[config.mk]
export PLATFORM = ihp-sg13g2
export DESIGN_NAME = wr_arb_ctrl
export DESIGN_NICKNAME = d
export VERILOG_FILES = /design/src/rtl/wr_arb_ctrl.sv
export SDC_FILE = /design/constraint.sdc
export NUM_CORES = 1
export LEC_CHECK = 0
export ABC_AREA = 0
export ABC_CLOCK_PERIOD_IN_PS = 2580
export BUFFER_PORTS_ARGS = -buffer_cell sg13g2_buf_2
export CORE_AREA = 22 22 85 88
export DETAILED_ROUTE_END_ITERATION = 8
export DIE_AREA = 0 0 107 110
export GPL_ROUTABILITY_DRIVEN = 1
export PLACE_DENSITY = 0.8
export SETUP_SLACK_MARGIN = 0.15
export SLEW_MARGIN = 10
export SYNTH_ARGS = -nofsm -noshare
export SYNTH_HDL_FRONTEND = slang
export SYNTH_SLANG_ARGS = --single-unit
export TNS_END_PERCENT = 1
[constraint.sdc]
create_clock -name wr_clk -period 2.58 [get_ports wr_clk]
set_input_delay 0.129 -clock wr_clk [delete_from_list [all_inputs] [get_ports wr_clk]]
set_output_delay 0.129 -clock wr_clk [all_outputs]
set_load 0.03 [all_outputs]
[src/rtl/wr_arb_ctrl.sv]
// wr_arb_ctrl: round-robin arbiter feeding one FIFO write port.
// A two-state FSM (IDLE/WRITE) caps throughput at one write per two cycles.
// This gives the FIFO full flag time to reflect the previous write before the next grant.
// Optional feature: define WR_ARB_OVF_CNT_EN to add a saturating 16-bit overflow counter (ovf_cnt).
`ifndef WIDTH
`define WIDTH 8
`endif

module wr_arb_ctrl #(
  parameter int NUM_REQ = 4
) (
  input  logic                       wr_clk,
  input  logic                       res,
  input  logic [NUM_REQ-1:0]         req,
  input  logic [NUM_REQ*`WIDTH-1:0]  req_data,
  output logic [NUM_REQ-1:0]         gnt,
  input  logic                       full,
  input  logic                       overflow,
  output logic                       wr_en,
  output logic [`WIDTH-1:0]          wdata
`ifdef WR_ARB_OVF_CNT_EN
  ,
  output logic [15:0]                ovf_cnt
`endif
);

  localparam int IDX_W = (NUM_REQ > 1) ? $clog2(NUM_REQ) : 1;

  typedef enum logic {
    IDLE  = 1'b0,
    WRITE = 1'b1
  } state_t;

  state_t              state_q;
  logic [IDX_W-1:0]    last_gnt_q;
  logic                wr_en_q;
  logic [`WIDTH-1:0]   wdata_q;

  logic [IDX_W-1:0]    gnt_idx_d;
  logic                found_d;
  logic                grant_fire;
  logic [IDX_W-1:0]    cand;

  // Round-robin search: first active requester after last_gnt, wrapping.
  always_comb begin
    gnt_idx_d = last_gnt_q;
    found_d   = 1'b0;
    cand      = '0;
    for (int k = 1; k <= NUM_REQ; k++) begin
      cand = IDX_W'((int'(last_gnt_q) + k) % NUM_REQ);
      if (!found_d && req[cand]) begin
        found_d   = 1'b1;
        gnt_idx_d = cand;
      end
    end
  end

  // A grant fires only from IDLE, with room in the FIFO and reset released.
  assign grant_fire = (state_q == IDLE) && !full && found_d && !res;
  assign gnt        = grant_fire ? (NUM_REQ'(1) << gnt_idx_d) : '0;

  // FSM with registered write enable and data; wdata holds between writes.
  always_ff @(posedge wr_clk) begin
    if (res) begin
      state_q    <= IDLE;
      wr_en_q    <= 1'b0;
      wdata_q    <= '0;
      last_gnt_q <= IDX_W'(NUM_REQ - 1);
    end else begin
      case (state_q)
        IDLE: begin
          if (grant_fire) begin
            state_q    <= WRITE;
            wr_en_q    <= 1'b1;
            wdata_q    <= req_data[int'(gnt_idx_d)*`WIDTH +: `WIDTH];
            last_gnt_q <= gnt_idx_d;
          end else begin
            wr_en_q    <= 1'b0;
          end
        end
        WRITE: begin
          state_q <= IDLE;
          wr_en_q <= 1'b0;
        end
        default: begin
          state_q <= IDLE;
          wr_en_q <= 1'b0;
        end
      endcase
    end
  end

  assign wr_en = wr_en_q;
  assign wdata = wdata_q;

`ifdef WR_ARB_OVF_CNT_EN
  logic [15:0] ovf_cnt_q;

  // Count overflow cycles, sticking at all-ones.
  always_ff @(posedge wr_clk) begin
    if (res) begin
      ovf_cnt_q <= '0;
    end else if (overflow && (ovf_cnt_q != 16'hFFFF)) begin
      ovf_cnt_q <= ovf_cnt_q + 16'd1;
    end
  end

  assign ovf_cnt = ovf_cnt_q;
`else
  // Overflow has no consumer when the counter is compiled out.
  logic unused_overflow;
  assign unused_overflow = overflow;
`endif

endmodule

# Word-level counts from Yosys, hierarchy flattened

Index checks and enable logic that the tools add are counted.

Flip-flop bits (word level): 11
Output and inout bits: 13
Word-level logic and storage cells: 45

Add/subtract/negate cells: 4
Magnitude comparators: 4
Shift operators: 2
Multiplexer cells: 19
Bitwise operators: 1
Reductions and logical operators: 12

Operator list:

| kind                                                                         | number |
|---|---|
| 32-bit by 6-bit variable part select with 8-bit output                       | 1 |
| 2-bit by 3-bit less-than comparator with 1-bit output, second input constant | 4 |
| 1-bit two-way mux                                                            | 9 |
| 1-bit binary-select mux with 2-bit select                                    | 4 |
| 2-bit two-way mux                                                            | 4 |
| 1-bit logical AND                                                            | 6 |
| 1-bit zero test                                                              | 5 |
| 2-bit by 1-bit adder with 2-bit output, second input constant                | 2 |
| 2-bit adder, second input constant                                           | 2 |
| 4-bit two-way mux                                                            | 1 |
| 1-bit by 2-bit << shifter with 4-bit output, first input constant            | 1 |
| 1-bit one-hot mux with 2 select lines                                        | 1 |
| 2-bit AND reduction                                                          | 1 |
| 1-bit inverter                                                               | 1 |

# Depth between registers and ports, before layout

Depth in word-level cells: 17
Depth in mapped cells: 8

# Least setup slack after synthesis

OpenSTA, ideal clock, no wires.

Kind: register -> register
Start: register last_gnt_q[0]
End: register wdata_q[0] (netlist: wdata[0])
Setup time: 0.138 ns
Arrival: 0.942 ns
Required time: 2.442 ns
Setup slack: 1.500 ns
Cell stages (with the launch flop): 9
Path buffers: 3
Cell sequence: dfrbpq_1 -> nand2b_1 -> a21o_1 -> buf_4 -> and3_1 -> buf_8 -> buf_16 -> a21oi_2 -> a221oi_1

Word-level cells in the longest chain between the ends: 16

RTL lines:

| element                                                                                         | RTL line | RTL |
|---|---|---|
| from (decl)                                                                                     | 35       | `logic [IDX_W-1:0] last_gnt_q;` |
| from (signal assigned)                                                                          | 68       | `last_gnt_q <= IDX_W'(NUM_REQ - 1);` |
| from (signal assigned)                                                                          | 76       | `last_gnt_q <= gnt_idx_d;` |
| parallel branches: the longest is 16 deep, another holds 2-bit by 1-bit adder with 2-bit output | n/a      |  |
| to (signal assigned)                                                                            | 75       | `` wdata_q <= req_data[int'(gnt_idx_d)*`WIDTH +: `WIDTH]; `` |
| to (decl)                                                                                       | 37       | `` logic [`WIDTH-1:0] wdata_q; `` |

Several ways; the timed one is not identified. The select of a mux whose other input is x is not followed.
A chain may end at the register's enable or synchronous reset.

# Final worst setup path

Start: register last_gnt_q[0]
End: output gnt[1]

Word-level cells in the longest chain between the ends: 16

RTL lines:

| element                                   | RTL line | RTL |
|---|---|---|
| 2-bit by 1-bit adder with 2-bit output    | 50       | `cand = IDX_W'((int'(last_gnt_q) + k) % NUM_REQ);` |
| 1-bit binary-select mux with 2-bit select | 51       | `if (!found_d && req[cand]) begin` |
| 1-bit two-way mux (implied by the code)   | 51       |  |
| 1-bit two-way mux                         | 51       |  |
| 1-bit zero test                           | 51       |  |
| 1-bit logical AND                         | 51       |  |
| 1-bit two-way mux                         | 51       |  |
| 1-bit zero test                           | 51       |  |
| 1-bit logical AND                         | 51       |  |
| 1-bit two-way mux                         | 51       |  |
| 1-bit zero test                           | 51       |  |
| 1-bit logical AND                         | 51       |  |
| 1-bit two-way mux                         | 51       |  |
| 1-bit logical AND (2 in a row)            | 59       | `assign grant_fire = (state_q == IDLE) && !full && found_d && !res;` |
| 4-bit two-way mux *                       | 60       | `assign gnt = grant_fire ? (NUM_REQ'(1) << gnt_idx_d) : '0;` |
| to (decl)                                 | 16       | `output logic [NUM_REQ-1:0] gnt,` |

Mark *: on every way between the ends. The rest lies on a longest branch, timed or not. The select of a mux whose other input is x is not followed.

==> summary.md <==
| Metric | Value |
|---|---|
| Register area share after synthesis | 35.1% |
| DRC errors left | 0 |
| Detail Route Antenna Nets | 0 |
| Fill count | 260 |
| Grt ovf | 0 |
| Max IR drop VDD | 0.00178 V |
| Post-layout util | 50.1% |
| Pwr dens | 203 mW/mm^2 |
| Maximum clock rate | 590 MHz |
| # rows | 17 |
| Setup TNS | 0 ns |
| Setup WS pre-CTS | 1.00 ns |
| Min Tclk post-route | 1.70 ns |
| Status | completed |
| Distinct cells, synth | 25 |
| Post-CTS sizing | 0 |
| Slowest stage delay, CP | 0.25 ns |
| DR top layer | Metal4 |
| Largest net degree at the start of global routing | 9 |
| Initial Utilization | 37.9% |
| ANT cells | 0 |
| Count of input and output buffers | 51 |
| Hold Path Class | in -> reg |
| Final net count | 215 |
| Syn Area/Cell | 14.1 sq um |
| Crit-path cells | nor2b_1 -> o21ai_1 -> buf_1 -> and3_1 -> buf_1 -> nor2_1 -> buf_2 |
| Core area | 0.00404 sq mm |
| PnR worst setup slack | 0.884 ns |
| Startpoint Class | flop |
| Max-fanout violation count | 0 |
| Max clock buf depth | 2 |
| CP Data Arrival Time | 1.57 ns |
| Global-route wire length before repair | 6290 um |
| CTS Sinks | 11 |
| Crit-path slowest cell | o21ai_1 |
| Vias in the first global route | 959 |
| Fin Clk Skew | 0.000792 ns |
| Vias after detailed routing | 976 |
| Post-Route WL | 4330 um |
| Clock root cell | buf_2 |
| RSZ-0062 raised after global routing | false |
| Most frequent CP cell | buf_1 |
| Slew of the pin with the lowest slew margin | 0.539 ns |
| Synthesized flop and latch total | 11 |
| Postcts setup bufs | 0 |
| Clock Latency Late Sink | 0.16 ns |
| Fin. max-slew vios | 0 |
| Synth warn | 1 |
| Period utilization | 65.7% |
| N_taps | 0 |
| Clk slew on worst S/H paths | 0.07 ns |
| DR WL Metal3 | 1520 um |
| TritonRoute pass-1 iters | 4 |
| Initial drt markers | 72 |
| Setup violators final | 0 |
| Hold Violations, Final | 0 |
| Die Y | 110 um |
| Synth-to-layout area growth | 32.0% |
| Top delay family on crit path | buffers and inverters |
| Die width | 107 um |
| CP endpoint kind | output pin |
| Slew margin rel. | 78.5% |
| TritonCTS clock tree | done |
| Total CTS buffers | 3 |
| Crit-path max FO | 7 |
| Cells after DPL | 170 |
| H-tree levels | 1 |
| CP Buf/Inv Count | 3 |
| Leakage | 133 nW |
| Finished Layout Cells | 174 |
| DR vias/cell | 5.61 |
| Routability cong. | 0.529 |
| Mapped Cells | 109 |
| Max-cap violations | 0 |
| Metal2 WL | 2590 um |
| Post-DP HPWL | 3710 um |
| Die ar. | 0.0118 sq mm |
| Initial antenna violation count | 0 |
| Hold WS | 0.139 ns |
| Netlist Area Pre-Place | 0.00153 sq mm |
| Worst Path Required | 2.45 ns |
| Wirelength per Cell | 24.9 um |
| CTS Hold Bufs | 0 |
| Share of cells above drive strength 1 | 36.2% |
| Gr usage total | 5.06% |
| Critical path class | reg -> out |
| Metal4 routed WL | 224 um |
| # IOs | 53 |
[worst min-delay path: stages]
cell and delay [ns]:
buf_2 0.06, nand2_1 0.03, a221oi_1 0.06
[layout make-up]
type / count / area [sq um] / share of cell area (%)
Tie cell: 11 / 79.8 / 3.95
Inverter: 12 / 65.3 / 3.23
Clock buffer: 3 / 27.2 / 1.35
Timing Repair Buffer: 59 / 521 / 25.7
Multi-Input combinational cell: 77 / 786 / 38.8
Sequential cell: 11 / 539 / 26.6
Clock inverter: 1 / 5.44 / 0.269
[stage by stage]
step                      instance area, sq um  power [mW]
after floorplan                           1610       0.323
after global placement                    1990       0.350
after detailed placement                  1990       0.353
after CTS                                 2020       0.413
after global routing                      2020       0.429
final                                     2020       0.411
[layer usage]
layer   GRT usage [%]  up-vias
Metal2           14.9      428
Metal5              0        -
Metal1              -      513
Metal4              0        0
Metal3           6.34       35
[registers in the layout, summed over array words and instances, names as in the netlist]
name	flops
wr_en	1
wdata	8
last_gnt_q	2
[cells in the final DEF, fill, tap and decap left out]
cell type / count
a21o_1: 1
a21oi_1: 2
a21oi_2: 8
a221oi_1: 8
and3_1: 1
buf_1: 8
buf_2: 54
dfrbpq_1: 11
inv_1: 13
nand2_1: 12
nand2_2: 1
nand2b_1: 2
nand3_1: 2
nand4_1: 8
nor2_1: 6
nor2b_1: 2
nor3_1: 3
o21ai_1: 18
or2_1: 1
or3_1: 1
or4_1: 1
tiehi: 11
[Yosys cell counts]
master | count | area (sq um)
a221oi_1 | 8 | 116
nand2_1 | 12 | 87.1
a21oi_2 | 8 | 116
nand4_1 | 8 | 87.1
a21oi_1 | 2 | 18.1
and3_1 | 1 | 12.7
dfrbpq_1 | 11 | 539
a21o_1 | 1 | 12.7
nand2b_1 | 2 | 18.1
or2_1 | 1 | 9.07
or4_1 | 1 | 14.5
buf_8 | 1 | 23.6
buf_1 | 2 | 14.5
buf_16 | 1 | 45.4
tiehi | 1 | 7.26
nand3_1 | 2 | 18.1
nor3_1 | 3 | 27.2
nor2_1 | 6 | 43.5
nor2b_1 | 2 | 18.1
o21ai_1 | 18 | 163
buf_4 | 3 | 43.5
inv_1 | 12 | 65.3
nand2_2 | 1 | 10.9
buf_2 | 1 | 9.07
or3_1 | 1 | 12.7
[logic make-up (layout without fill, tap and decap cells)]
logic type,after synthesis,in the layout,share of synthesized area (%)
flip-flops,11,11,35.1
buffers and inverters,20,75,13.1
AND/OR/NAND/NOR,40,40,23.4
AO/OA/AOI/OAI,37,37,27.8
other,1,11,0.473
[path summary, 6_finish.rpt]
check,from,to,slack [ns],depth (start not counted)
min,req_data[15],wdata[7],0.14,3
max reg2reg,last_gnt_q[0],wdata[5],0.98,7
max,last_gnt_q[0],gnt[1],0.88,7
min reg2reg,wdata[4],wdata[4],0.35,2
[report_power, final]
group | switching, mW | internal, mW
Sequential | 0.00461 | 0.241
Clock | 0.0369 | 0.0245
Combinational | 0.0629 | 0.0410
Total | 0.104 | 0.306
(Power assumes the default switching activity.)
